File: config.mk
export PLATFORM = asap7
export DESIGN_NAME = game_time_counter
export DESIGN_NICKNAME = d
export VERILOG_FILES = /design/src/rtl/game_time_pkg.sv /design/src/rtl/bcd_digit_counter.sv /design/src/rtl/game_time_counter.sv
export SDC_FILE = /design/constraint.sdc
export NUM_CORES = 1
export LEC_CHECK = 0
export ABC_AREA = 1
export BUFFER_PORTS_ARGS = -buffer_cell BUFx2_ASAP7_75t_R
export CORE_MARGIN = 0.75
export CORE_UTILIZATION = 58
export CORNER = BC
export DETAILED_ROUTE_END_ITERATION = 6
export PLACE_DENSITY = 0.89
export RECOVER_POWER = 100
export SETUP_SLACK_MARGIN = 2.0
export SYNTH_ARGS = -nofsm -noshare
export SYNTH_HDL_FRONTEND = slang
export SYNTH_HIERARCHICAL = 1
export SYNTH_MINIMUM_KEEP_SIZE = 0
export SYNTH_SLANG_ARGS = --single-unit
File: constraint.sdc
# times in ps, capacitances in fF
create_clock -name clock_25 -period 351 [get_ports clock_25]
set_clock_uncertainty 20 [all_clocks]
set_input_delay 70.2 -clock clock_25 [delete_from_list [all_inputs] [get_ports clock_25]]
set_output_delay 70.2 -clock clock_25 [all_outputs]
set_load 1 [all_outputs]
File: src/rtl/game_time_pkg.sv
// Shared types and constants for the elapsed-game-time counter (MM:SS in BCD).
package game_time_pkg;

    localparam int unsigned BCD_W = 4;

    typedef logic [BCD_W-1:0] bcd_t;

    typedef enum logic [1:0] {
        ST_IDLE = 2'd0,
        ST_RUN  = 2'd1,
        ST_HALT = 2'd2
    } state_t;

    typedef struct packed {
        bcd_t min_tens;
        bcd_t min_units;
        bcd_t sec_tens;
        bcd_t sec_units;
    } game_time_t;

    localparam bcd_t SEC_TENS_MAX = 4'd5;
    localparam bcd_t DIGIT_MAX    = 4'd9;

    localparam game_time_t SAT_TIME = '{
        min_tens:  DIGIT_MAX,
        min_units: DIGIT_MAX,
        sec_tens:  SEC_TENS_MAX,
        sec_units: DIGIT_MAX
    };

    // Count value one second before <minutes>:00, i.e. (minutes-1):59.
    function automatic game_time_t limit_pre_time(input int unsigned minutes);
        int unsigned m;
        game_time_t  t;
        m           = minutes - 1;
        t.min_tens  = 4'(m / 10);
        t.min_units = 4'(m % 10);
        t.sec_tens  = SEC_TENS_MAX;
        t.sec_units = DIGIT_MAX;
        return t;
    endfunction

endpackage

File: src/rtl/bcd_digit_counter.sv
// One BCD digit of the carry chain; wraps at MODULO-1 and reports the carry.
module bcd_digit_counter
    import game_time_pkg::*;
#(
    parameter int unsigned MODULO = 10
) (
    input  logic clock_25,
    input  logic reset,
    input  logic clear,
    input  logic inc,
    input  logic hold,
    output bcd_t digit,
    output logic carry_out
);

    localparam bcd_t LAST = 4'(MODULO - 1);

    // Carry ignores hold so the top digit's carry flags an overflow attempt.
    assign carry_out = inc & (digit == LAST);

    always_ff @(posedge clock_25 or negedge reset) begin
        if (!reset) begin
            digit <= '0;
        end else if (clear) begin
            digit <= '0;
        end else if (inc && !hold) begin
            digit <= (digit == LAST) ? '0 : digit + 4'd1;
        end
    end

endmodule

File: src/rtl/game_time_counter.sv
// Elapsed game time MM:SS from time_tik rising edges, sequenced IDLE/RUN/HALT.
// Optional time limit enabled by defining GAME_TIME_LIMIT_EN.
module game_time_counter
    import game_time_pkg::*;
#(
    parameter int unsigned TIME_LIMIT_MIN = 5
) (
    input  logic clock_25,
    input  logic reset,
    input  logic start,
    input  logic time_tik,
    input  logic game_over,
    output bcd_t sec_units,
    output bcd_t sec_tens,
    output bcd_t min_units,
    output bcd_t min_tens,
    output logic running,
    output logic saturated,
    output logic time_up
);

`ifdef GAME_TIME_LIMIT_EN
    localparam bit LIMIT_EN = 1'b1;
`else
    localparam bit LIMIT_EN = 1'b0;
`endif

    localparam game_time_t LIMIT_PRE = limit_pre_time(TIME_LIMIT_MIN);

    state_t     state;
    state_t     state_next;
    logic       tik_d;
    game_time_t count;
    logic       tik_rise;
    logic       count_inc;
    logic       limit_hit;
    logic       clear_digits;
    logic       at_sat;
    logic [3:0] carry;

    // Next state and per-cycle digit controls; abort beats game_over beats tick.
    always_comb begin
        state_next = state;
        tik_rise   = time_tik & ~tik_d;
        limit_hit  = 1'b0;
        count_inc  = 1'b0;
        case (state)
            ST_IDLE: begin
                if (start) state_next = ST_RUN;
            end
            ST_RUN: begin
                if (!start) begin
                    state_next = ST_IDLE;
                end else begin
                    limit_hit = LIMIT_EN && tik_rise && (count == LIMIT_PRE);
                    if (game_over || limit_hit) state_next = ST_HALT;
                    count_inc = tik_rise & (~game_over | limit_hit);
                end
            end
            ST_HALT: begin
                if (!start) state_next = ST_IDLE;
            end
            default: state_next = ST_IDLE;
        endcase
        clear_digits = (state_next == ST_IDLE);
        at_sat       = (count == SAT_TIME);
    end

    always_ff @(posedge clock_25 or negedge reset) begin
        if (!reset) begin
            state <= ST_IDLE;
        end else begin
            state <= state_next;
        end
    end

    // Edge-detect register and sticky flags; flags clear on the IDLE->RUN edge.
    always_ff @(posedge clock_25 or negedge reset) begin
        if (!reset) begin
            tik_d     <= 1'b0;
            running   <= 1'b0;
            saturated <= 1'b0;
            time_up   <= 1'b0;
        end else begin
            tik_d   <= time_tik;
            running <= (state_next == ST_RUN);
            if (state == ST_IDLE && start) begin
                saturated <= 1'b0;
                time_up   <= 1'b0;
            end else begin
                if (carry[3])  saturated <= 1'b1;
                if (limit_hit) time_up   <= 1'b1;
            end
        end
    end

    bcd_digit_counter #(.MODULO(10)) u_sec_units (
        .clock_25 (clock_25),
        .reset    (reset),
        .clear    (clear_digits),
        .inc      (count_inc),
        .hold     (at_sat),
        .digit    (count.sec_units),
        .carry_out(carry[0])
    );

    bcd_digit_counter #(.MODULO(6)) u_sec_tens (
        .clock_25 (clock_25),
        .reset    (reset),
        .clear    (clear_digits),
        .inc      (carry[0]),
        .hold     (at_sat),
        .digit    (count.sec_tens),
        .carry_out(carry[1])
    );

    bcd_digit_counter #(.MODULO(10)) u_min_units (
        .clock_25 (clock_25),
        .reset    (reset),
        .clear    (clear_digits),
        .inc      (carry[1]),
        .hold     (at_sat),
        .digit    (count.min_units),
        .carry_out(carry[2])
    );

    bcd_digit_counter #(.MODULO(10)) u_min_tens (
        .clock_25 (clock_25),
        .reset    (reset),
        .clear    (clear_digits),
        .inc      (carry[2]),
        .hold     (at_sat),
        .digit    (count.min_tens),
        .carry_out(carry[3])
    );

    assign sec_units = count.sec_units;
    assign sec_tens  = count.sec_tens;
    assign min_units = count.min_units;
    assign min_tens  = count.min_tens;

endmodule

==> results.md, run 1 <==
- Status: finished, final reports clean
- Synth warn: 36
- Vias in the first global route: 1400
- Clk buf depth: 2
- Die Y: 7.83 microns
- Area contributors post-synth: DFFASRHQNx1 33%, OAI21x1 8.0%, NOR2x1 7.5%
- Critical Path AT: 278 ps
- Mapped Cells: 184
- Cell Area, Synth: 23.3 sq um
- Via count: 1509
- Power, Total: 0.112 mW
- Syn_area_per_cell: 0.126 sq um
- Post-synthesis compound-gate area fraction: 16.9%
- Routed wl M4: 26 microns
- Worst path depth: 11
- DR WL M3: approximately 160 microns
- IO Count: 24
- Async S/R FF share, synth: 100%
- Peak Freq: roughly 3.6 GHz
- Gr ovfl total: 0
- Diodes inserted: 0
- CP startpoint kind: register
- Via density: 5.67
- Reg2reg setup slack: 77 ps
- Crit-path cells: INVx3 > AND4x2 > INVx1 > NOR2x1 > AND3x1 > INVx1 > NOR2x1 > INVx1 > NOR2x1 > AND3x1 > AO21x2
- Hold Fails Final Rpt: 0
- GRT Total Usage: 7.58%
- CP endpoint: u_min_tens/digit[0]$_DFFE_PN0P_
- Post-CTS Setup Inserts: 0
- Critical Path Source: running$_DFF_PN0_
- R2r endpoint: u_min_tens/digit[0]$_DFFE_PN0P_
- RSZ-0062 raised after global routing: no
- Die area: 61.4 sq um
- Simple logic cell fraction of the synthesized area: 37.1%
- Die extent in x: 7.83 microns
- Maximum vdd ir drop: 1600 uV
- RD Place Congestion: 0.491
- Clock Root Buffer: BUFx2
- Max stage delay on crit path: 60 ps
- CTS tree: done
- Port-buffer cells: 22
- Core area: 39.2 sq um
- Clock tree sinks: 20
- Pwr per Cell Area: 4260 mW/mm^2
- Nets: 227
- Xor/xnor share of the synthesized area: 2.07%
- DRT Wirelength: 339 microns
- Setup_tns: 0 ps
- Main combinational cell family by area after synthesis: simple AND/OR/NAND/NOR gates
- M2 WL: 138 microns
- Clk Latency, worst-skew pair: 34 ps
- Leading area contributor after synthesis: DFFASRHQNx1
- Sequential area share after synthesis: 32.6%
- Worst EP required: 355 ps
- Synth cell types: 26
- Placed cell area: 26.4 sq um
- Fin. max-slew vios: 0
- Worst R2R Start: running$_DFF_PN0_
- Final instance area: 26.4 sq um
- Slew headroom: 67.3%
- Main synth FF type: DFFASRHQNx1
- Post-CTS Hold Fix Bufs: 0
- Initial Util: 59.3%
- Per-cell routed wire length: 1.27 microns
- Max-cap violations: 0
- Min-Delay Path Class: input port to register
- CP endpoint kind: register
- Top post-synthesis cells by count: 25 x INVx1, 20 x DFFASRHQNx1, 20 x NOR2x1
- Largest net degree at the start of global routing: 21
- Yosys top cell area share: 32.6%
- First-iteration detailed-routing DRC count: 33
- DRC: 0
- Antenna Violating Nets Remaining: 0
- Leakage power: 13.1 nW
- Fin crit share: a little under 80%
- WS Path Type: register to register
- # setup viols final: 0
- CTS Buf Count: 3
- Share of layout cells above drive strength 1: a little under a third
- Num rows: 23
- Tmin final: 274 ps
- Adder-cell share of the synthesized area: 0%
- Area grow syn2layout: 13.5%
- Pre-antenna DRT Iters: 2
- CP bufs+invs: 4
- Peak fanout along the critical path: 4
- Count leader, synth: INVx1
- WHS: 13.5 ps
- Reg clk slew, reported paths: roughly 25 ps
- DP HPWL: around 280 microns
- CP max-delay cell: DFFASRHQNx1
- CP top delay family: simple AND/OR/NAND/NOR gates
- H-Tree Depth: 1
- R2R cell count: 11
- CTS resizes: 0
- Worst-Margin Slew: 105 ps
- Global-route wire length before repair: 581 microns
- Flop and latch count out of synthesis: 20
-- area by class of cell --
type,count,area [sq um]
tie,21,0.919
clock buffer,3,0.219
timing repair buffer,22,1.60
inverter,38,1.76
multi-input combinational,116,13.0
tap,46,1.34
fill,219,12.8
sequential,20,7.58
-- cell usage in the layout, fill, tap and decap left out, drive strengths merged --
| cell type | count |
|---|---|
| AND2 | 9 |
| AND3 | 4 |
| AND4 | 1 |
| AO21 | 6 |
| AOI21 | 9 |
| AOI22 | 1 |
| BUF | 25 |
| DFFASRHQN | 20 |
| INV | 38 |
| NAND2 | 25 |
| NAND3 | 6 |
| NOR2 | 28 |
| NOR3 | 4 |
| OA21 | 3 |
| OAI21 | 16 |
| OR2 | 1 |
| TIEHI | 20 |
| TIELO | 1 |
| XOR2 | 3 |
-- flip-flops by register name, indices dropped and copies added, names as in the netlist --
name and count:
u_min_tens/digit 4, u_min_units/digit 4, u_sec_tens/digit 4, u_sec_units/digit 4, running 1, saturated 1
state 1, tik_d 1
-- power breakdown --
group,switching (mW),total [mW],internal (mW)
logic,0.0156,0.0229,0.00729
registers,0.00175,0.0516,0.0498
clock network,0.0263,0.0380,0.0117
-- kinds of logic (layout without fill, tap and decap cells) --
| logic type | after synthesis | count (layout) |
|---|---|---|
| AO/OA/AOI/OAI | 35 | 35 |
| XOR/XNOR | 3 | 3 |
| buffers and inverters | 42 | 63 |
| flip-flops | 20 | 20 |
| other | 6 | 21 |
| AND/OR/NAND/NOR | 78 | 78 |
-- through the flow --
| stage | instances | util (%) | worst slack [ps] |
|---|---|---|---|
| after floorplan | 199 | - | 76.4 |
| after global placement | 263 | 67.2 | 53.7 |
| after detailed placement | 263 | 67.2 | 52.4 |
| after CTS | 266 | 67.7 | 86.2 |
| after global routing | 266 | 67.3 | 69.5 |
| final | 266 | 67.3 | 76.9 |
-- worst min path at each step --
stage | from | end | slack [ps] | cells past startpoint
6_report | time_tik | tik_d$_DFF_PN0_ | 14 | 1
5_1_grt | time_tik | tik_d$_DFF_PN0_ | 11 | 1
4_1_cts | time_tik | tik_d$_DFF_PN0_ | 13 | 1
3_5_place_dp | saturated$_DFFE_PN0P_ | saturated$_DFFE_PN0P_ | 22 | 1
3_3_place_gp | saturated$_DFFE_PN0P_ | saturated$_DFFE_PN0P_ | 20 | 1
2_1_floorplan | saturated$_DFFE_PN0P_ | saturated$_DFFE_PN0P_ | 18 | 1
-- per-layer routing --
layer	up-vias	track usage, %	part of all wire, %
M1	607	-	-
M2	807	17.7	41
M3	78	14.8	47
M4	17	1.82	7.7
M5	0	2.73	4.1
M6	0	0	0
M7	-	0	0
(Power assumes the default switching activity.)
==> run 2: changes to the inputs <==
==> constraint.sdc (replaced) <==
# times in ps, capacitances in fF
create_clock -name clock_25 -period 280 [get_ports clock_25]
set_clock_uncertainty 20 [all_clocks]
set_input_delay 56 -clock clock_25 [delete_from_list [all_inputs] [get_ports clock_25]]
set_output_delay 56 -clock clock_25 [all_outputs]
set_load 1 [all_outputs]
==> results.md, run 2 (same netlist as run 1, synthesis figures left out) <==
- Status: finished, final reports clean (unchanged)
- Max-cap violations: 0 (unchanged)
- CP endpoint kind: register (unchanged)
- Slew headroom: 66.8% (was 67.3%)
- Num rows: 23 (unchanged)
- Internal power: 0.103 mW (was 0.0688 mW)
- WS Path Type: register to register (unchanged)
- Clock tree sinks: 20 (unchanged)
- R2r endpoint: u_min_tens/digit[0]$_DFFE_PN0P_ (unchanged)
- Core area: 39.2 sq um (unchanged)
- DRC: 0 (unchanged)
- Vias in the first global route: 1563 (was 1400)
- Initial Util: 59.3% (unchanged)
- CTS tree: done (unchanged)
- Reg2reg setup slack: 16 ps (was 77 ps)
- Clk buf depth: 2 (unchanged)
- Antenna Violating Nets Remaining: 0 (unchanged)
- CTS Buf Count: 3 (unchanged)
- Peak Freq: 3.79 GHz (was 3.65 GHz)
- Post-CTS Hold Fix Bufs: 1 (was 0)
- R2R cell count: 11 (unchanged)
- Port-buffer cells: 22 (unchanged)
- Die extent in x: 7.83 microns (unchanged)
- Nets: 238 (was 227)
- RSZ-0062 raised after global routing: no (unchanged)
- Combinational share of power: 18.9% (was 20.4%)
- IO Count: 24 (unchanged)
- Critical Path AT: 266 ps (was 278 ps)
- Hold Fails Final Rpt: 0 (unchanged)
- Tmin final: 264 ps (was 274 ps)
- Per-cell routed wire length: 1.31 microns (was 1.27 microns)
- WHS: 5.68 ps (was 13.5 ps)
- Max stage delay on crit path: 53 ps (was 60 ps)
- Cells after DPL: 273 (was 263)
- Fin crit share: 94.1% (was 78.1%)
- Finished Layout Cells: 278 (was 266)
- Area grow syn2layout: 18.2% (was 13.5%)
- Share of layout cells above drive strength 1: 34.1% (was 30.0%)
- Leakage power: 14.8 nW (was 13.1 nW)
- Clock Root Buffer: BUFx2 (unchanged)
- Worst EP required: 282 ps (was 355 ps)
- H-Tree Depth: 1 (unchanged)
- Via count: 1573 (was 1509)
- Reg clk slew, reported paths: 27 ps (was 25 ps)
- DP HPWL: 305 microns (was 275 microns)
- Filler instances: 243 (was 219)
- Global-route wire length before repair: 638 microns (was 581 microns)
- Clk Latency, worst-skew pair: 35 ps (was 34 ps)
- GRT Total Usage: 8.26% (was 7.58%)
- Diodes inserted: 0 (unchanged)
- Fin. max-slew vios: 0 (unchanged)
- First-iteration detailed-routing DRC count: 32 (was 33)
- Commonest non-fill, non-tap cells in the layout: 30 x INVx1, 26 x BUFx2, 20 x NOR2x1, 20 x DFFASRHQNx1, 20 x TIEHIx1 (was 32 x INVx1, 25 x BUFx2, 20 x NOR2x1, 20 x DFFASRHQNx1, 20 x TIEHIx1)
- Peak fanout along the critical path: 4 (unchanged)
- Pre-antenna DRT Iters: 2 (unchanged)
- Crit-path cells: AND2x4 > AND4x2 > INVx2 > NOR2x1 > AND3x1 > INVx1 > NOR2x1 > INVx2 > NOR2x1 > AND3x1 > AO21x2 (was INVx3 > AND4x2 > INVx1 > NOR2x1 > AND3x1 > INVx1 > NOR2x1 > INVx1 > NOR2x1 > AND3x1 > AO21x2)
- # setup viols final: 0 (unchanged)
- CP max-delay cell: DFFASRHQNx1 (unchanged)
- RD Place Congestion: 0.498 (was 0.491)
- Sw Share: 35.5% (was 38.8%)
- Worst R2R Start: state[1]$_DFF_PN0_ (was running$_DFF_PN0_)
- DRT Wirelength: 364 microns (was 339 microns)
- Final core utilization: 70.1% (was 67.3%)
- Pwr per Cell Area: 5790 mW/mm^2 (was 4260 mW/mm^2)
- Worst-Margin Slew: 106 ps (was 105 ps)
- CP startpoint kind: register (unchanged)
- Min-Delay Path Class: input port to asynchronous set/reset pin (was input port to register)
- Via density: 5.66 (was 5.67)
- Gr ovfl total: 0 (unchanged)
- Die area: 61.4 sq um (unchanged)
- P_sw: 0.0566 mW (was 0.0436 mW)
- Power share of the sequential group: 40.3% (was 45.8%)
- Post-CTS Setup Inserts: 0 (unchanged)
- CTS resizes: 0 (unchanged)
- Die Y: 7.83 microns (unchanged)
- Commonest non-fill, non-tap cell in the layout: INVx1 (unchanged)
- Largest net degree at the start of global routing: 21 (unchanged)
- Maximum vdd ir drop: 2370 uV (was 1600 uV)
- Most used cell along the critical path: NOR2x1
- Setup_tns: 0 ps (unchanged)
- Clk pwr share: 40.8% (was 33.8%)
==> run 2: worst max path at each step <==
stage	slack [ps]	cells past startpoint	from	endpoint
floorplan	20	11	start	u_min_tens/digit[0]$_DFFE_PN0P_
global placement	6	12	start	u_min_tens/digit[0]$_DFFE_PN0P_
detailed placement	4	12	start	u_min_tens/digit[0]$_DFFE_PN0P_
CTS	22	11	running$_DFF_PN0_	u_min_tens/digit[0]$_DFFE_PN0P_
global route	9	11	state[1]$_DFF_PN0_	u_min_tens/digit[0]$_DFFE_PN0P_
finish	16	11	state[1]$_DFF_PN0_	u_min_tens/digit[0]$_DFFE_PN0P_
==> run 2: critical path, delay by kind of cell, from the launching register on <==
kind            cells  cell delay (ps)
simple gates        7              131
flops               1               53
buf+inv             3               33
compound gates      1               12
==> run 2: area by class of cell <==
cell class	count	area (sq um)	area share (%)
Tap cell	46	1.34	4.88
Tie cell	21	0.919	3.34
Clock buffer	4	0.394	1.43
Timing Repair Buffer	33	2.55	9.27
Inverter	38	1.79	6.52
Sequential cell	20	7.58	27.6
Multi-Input combinational cell	116	12.9	47.0
==> run 2: per-stage QoR <==
step	setup slack [ps]	total power [mW]	cell area, sq um
after global routing	9.00	0.166	27.5
after CTS	21.8	0.161	27.7
after global placement	5.79	0.0959	27.2
after detailed placement	3.59	0.0961	27.2
after floorplan	19.6	0.0897	23.9
final	16.4	0.159	27.5
==> run 2: routing by layer <==
metal / GRT usage [%] / vias up / wire (microns)
M3: 17.9 / 62 / 191
M7: 0 / - / 0
M2: 18.0 / 865 / 138
M1: - / 630 / -
M5: 2.44 / 0 / 13
M4: 1.61 / 16 / 20
M6: 0 / 0 / 0
==> run 2: power by group through the flow <==
stage | Sequential (mW) | Clock, mW | Combinational (mW)
3_5_place_dp | 0.0664 | 0 | 0.0298
5_1_grt | 0.0644 | 0.0698 | 0.0319
3_3_place_gp | 0.0663 | 0 | 0.0295
4_1_cts | 0.0643 | 0.0665 | 0.0301
2_1_floorplan | 0.0664 | 0 | 0.0233
6_report | 0.0643 | 0.0650 | 0.0302
==> run 3: changes to the inputs <==
--- a/config.mk
+++ b/config.mk
@@ -8,10 +8,10 @@
 export ABC_AREA = 1
 export BUFFER_PORTS_ARGS = -buffer_cell BUFx2_ASAP7_75t_R
 export CORE_MARGIN = 0.75
-export CORE_UTILIZATION = 58
+export CORE_UTILIZATION = 52
 export CORNER = BC
 export DETAILED_ROUTE_END_ITERATION = 6
-export PLACE_DENSITY = 0.89
+export PLACE_DENSITY = 0.82
 export RECOVER_POWER = 100
 export SETUP_SLACK_MARGIN = 2.0
 export SYNTH_ARGS = -nofsm -noshare
==> results.md, run 3 (same netlist as run 1, synthesis figures left out) <==
- Clock Root Buffer: BUFx2 (unchanged)
- DP HPWL: 296 microns (was 305 microns)
- DR WL M3: 189 microns (was 191 microns)
- Hold Fails Final Rpt: 0 (unchanged)
- Pwr per Cell Area: 5180 mW/mm^2 (was 5790 mW/mm^2)
- Tmin final: 266 ps (was 264 ps)
- Die area: 67.1 sq um (was 61.4 sq um)
- Max-cap violations: 0 (unchanged)
- RD Place Congestion: 0.554 (was 0.498)
- DRC: 0 (unchanged)
- WS Path Type: register to register (unchanged)
- CP endpoint kind: register (unchanged)
- Die extent in x: 8.19 microns (was 7.83 microns)
- Clk buf depth: 2 (unchanged)
- CTS tree: done (unchanged)
- Worst-Margin Slew: 104 ps (was 106 ps)
- First-iteration detailed-routing DRC count: 13 (was 32)
- GRT Total Usage: 7.24% (was 8.26%)
- Status: finished, final reports clean (unchanged)
- Fin. max-slew vios: 0 (unchanged)
- Maximum vdd ir drop: 1460 uV (was 2370 uV)
- Reg2reg setup slack: 14 ps (was 16 ps)
- Slew headroom: 67.6% (was 66.8%)
- Peak fanout along the critical path: 4 (unchanged)
- Routed wl M4: 15 microns (was 20 microns)
- Core area: 43.0 sq um (was 39.2 sq um)
- DRT Wirelength: 363 microns (was 364 microns)
- Clock tree sinks: 20 (unchanged)
- Leakage power: 14.7 nW (was 14.8 nW)
- Per-cell routed wire length: 1.30 microns (was 1.31 microns)
- Flip-flop and latch area: 7.58 sq um (unchanged)
- Vias in the first global route: 1500 (was 1563)
- CTS Buf Count: 3 (unchanged)
- CP startpoint kind: register (unchanged)
- H-Tree Depth: 1 (unchanged)
- Share of layout cells above drive strength 1: 34.2% (was 34.1%)
- Fin crit share: 94.9% (was 94.1%)
- Area of the multi-input gates: 13.0 sq um (was 12.9 sq um)
- Via count: 1554 (was 1573)
- Min-Delay Path Class: input port to asynchronous set/reset pin (unchanged)
- Setup_tns: 0 ps (unchanged)
- Global-route wire length before repair: 628 microns (was 638 microns)
- Diodes inserted: 0 (unchanged)
- M2 WL: 145 microns (was 138 microns)
- Gr ovfl total: 0 (unchanged)
- Commonest non-fill, non-tap cells in the layout: 30 x INVx1, 27 x BUFx2, 20 x NOR2x1, 20 x DFFASRHQNx1, 20 x TIEHIx1 (was 30 x INVx1, 26 x BUFx2, 20 x NOR2x1, 20 x DFFASRHQNx1, 20 x TIEHIx1)
- Port-buffer cells: 22 (unchanged)
- Power, Total: 0.142 mW (was 0.159 mW)
- Clk Latency, worst-skew pair: 34 ps (was 35 ps)
- Commonest non-fill, non-tap cell in the layout: INVx1 (unchanged)
- Antenna Violating Nets Remaining: 0 (unchanged)
- Filler instances: 249 (was 243)
- Num rows: 24 (was 23)
- Reg clk slew, reported paths: 25 ps (was 27 ps)
- Initial Util: 54.1% (was 59.3%)
- RSZ-0062 raised after global routing: no (unchanged)
- Largest net degree at the start of global routing: 21 (unchanged)
- Critical Path AT: 269 ps (was 266 ps)
- Pre-antenna DRT Iters: 2 (unchanged)
- Via density: 5.57 (was 5.66)
- # setup viols final: 0 (unchanged)
- Die Y: 8.19 microns (was 7.83 microns)
- Peak Freq: 3.76 GHz (was 3.79 GHz)
- Worst EP required: 283 ps (was 282 ps)
- IO Count: 24 (unchanged)
- Area grow syn2layout: 17.9% (was 18.2%)
- Nets: 238 (unchanged)
==> run 3: cell types whose count changed in the layout (fill, tap and decap cells not counted), sizes merged <==
cell and change:
BUF -1
==> run 3: metrics by stage <==
| step | setup WS (ps) | instances | area, sq um | utilization [%] | hold slack, ps |
|---|---|---|---|---|---|
| finish | 14.2 | 279 | 27.4 | 63.8 | 5.32 |
| global route | 6.82 | 279 | 27.4 | 63.8 | 5.81 |
| CTS | 20.2 | 279 | 27.6 | 64.1 | 7.05 |
| detailed placement | 1.81 | 275 | 27.3 | 63.4 | 19.9 |
| global placement | 5.57 | 275 | 27.3 | 63.4 | 20.4 |
| floorplan | 19.6 | 199 | 23.9 | - | 18.3 |
==> run 3: cell type report <==
cell class | instances | area share, %
clock buffers | 3 | 0.797
inverters | 38 | 6.54
multi-input cells | 116 | 47.3
flip-flops and latches | 20 | 27.6
well taps | 48 | 5.10
tie cells | 21 | 3.35
repair buffers | 33 | 9.25
==> run 3: worst paths after layout <==
kind                                       startpoint                          endpoint  depth (start not counted)
worst max-delay path               state[1]$_DFF_PN0_   u_min_tens/digit[0]$_DFFE_PN0P_                         11
worst min-delay path                            reset  u_sec_units/digit[1]$_DFFE_PN0P_                          1
worst max register to register     state[1]$_DFF_PN0_   u_min_tens/digit[0]$_DFFE_PN0P_                         11
worst min register to register  saturated$_DFFE_PN0P_             saturated$_DFFE_PN0P_                          1
max in group asynchronous                       reset   u_min_tens/digit[1]$_DFFE_PN0P_                          1
min in group clock_25                        time_tik                   tik_d$_DFF_PN0_                          2
==> run 3: power by group <==
group	total [mW]	switching, mW	leakage, nW	internal [mW]
clock network	0.0479	0.0331	0.130	0.0147
logic	0.0300	0.0203	12.5	0.00969
registers	0.0642	0.00177	2.03	0.0624
total	0.142	0.0552	14.7	0.0868
==> run 3: per-layer routing <==
layer	GRT usage (%)	share of wire, %
M3	15.5	52
M5	2.66	3.6
M6	0	0
M4	1.72	4.1
M7	0	0
M2	15.3	40
==> run 3: worst max-delay path, cell delays in order, from the launching register on <==
cell and delay, ps:
DFFASRHQNx1 53, AND2x4 18, AND4x2 29, INVx2 7, NOR2x1 10, AND3x1 25
INVx2 11, NOR2x1 13, INVx1 15, NOR2x1 18, AND3x1 22, AO21x2 12
==> run 3: repair_timing <==
| action | in CTS | in global routing |
|---|---|---|
| hold endpoints to repair | 1 | 0 |
| setup buffers | 0 | 0 |
| hold buffers | 1 | 0 |
| resized for setup | 0 | 0 |
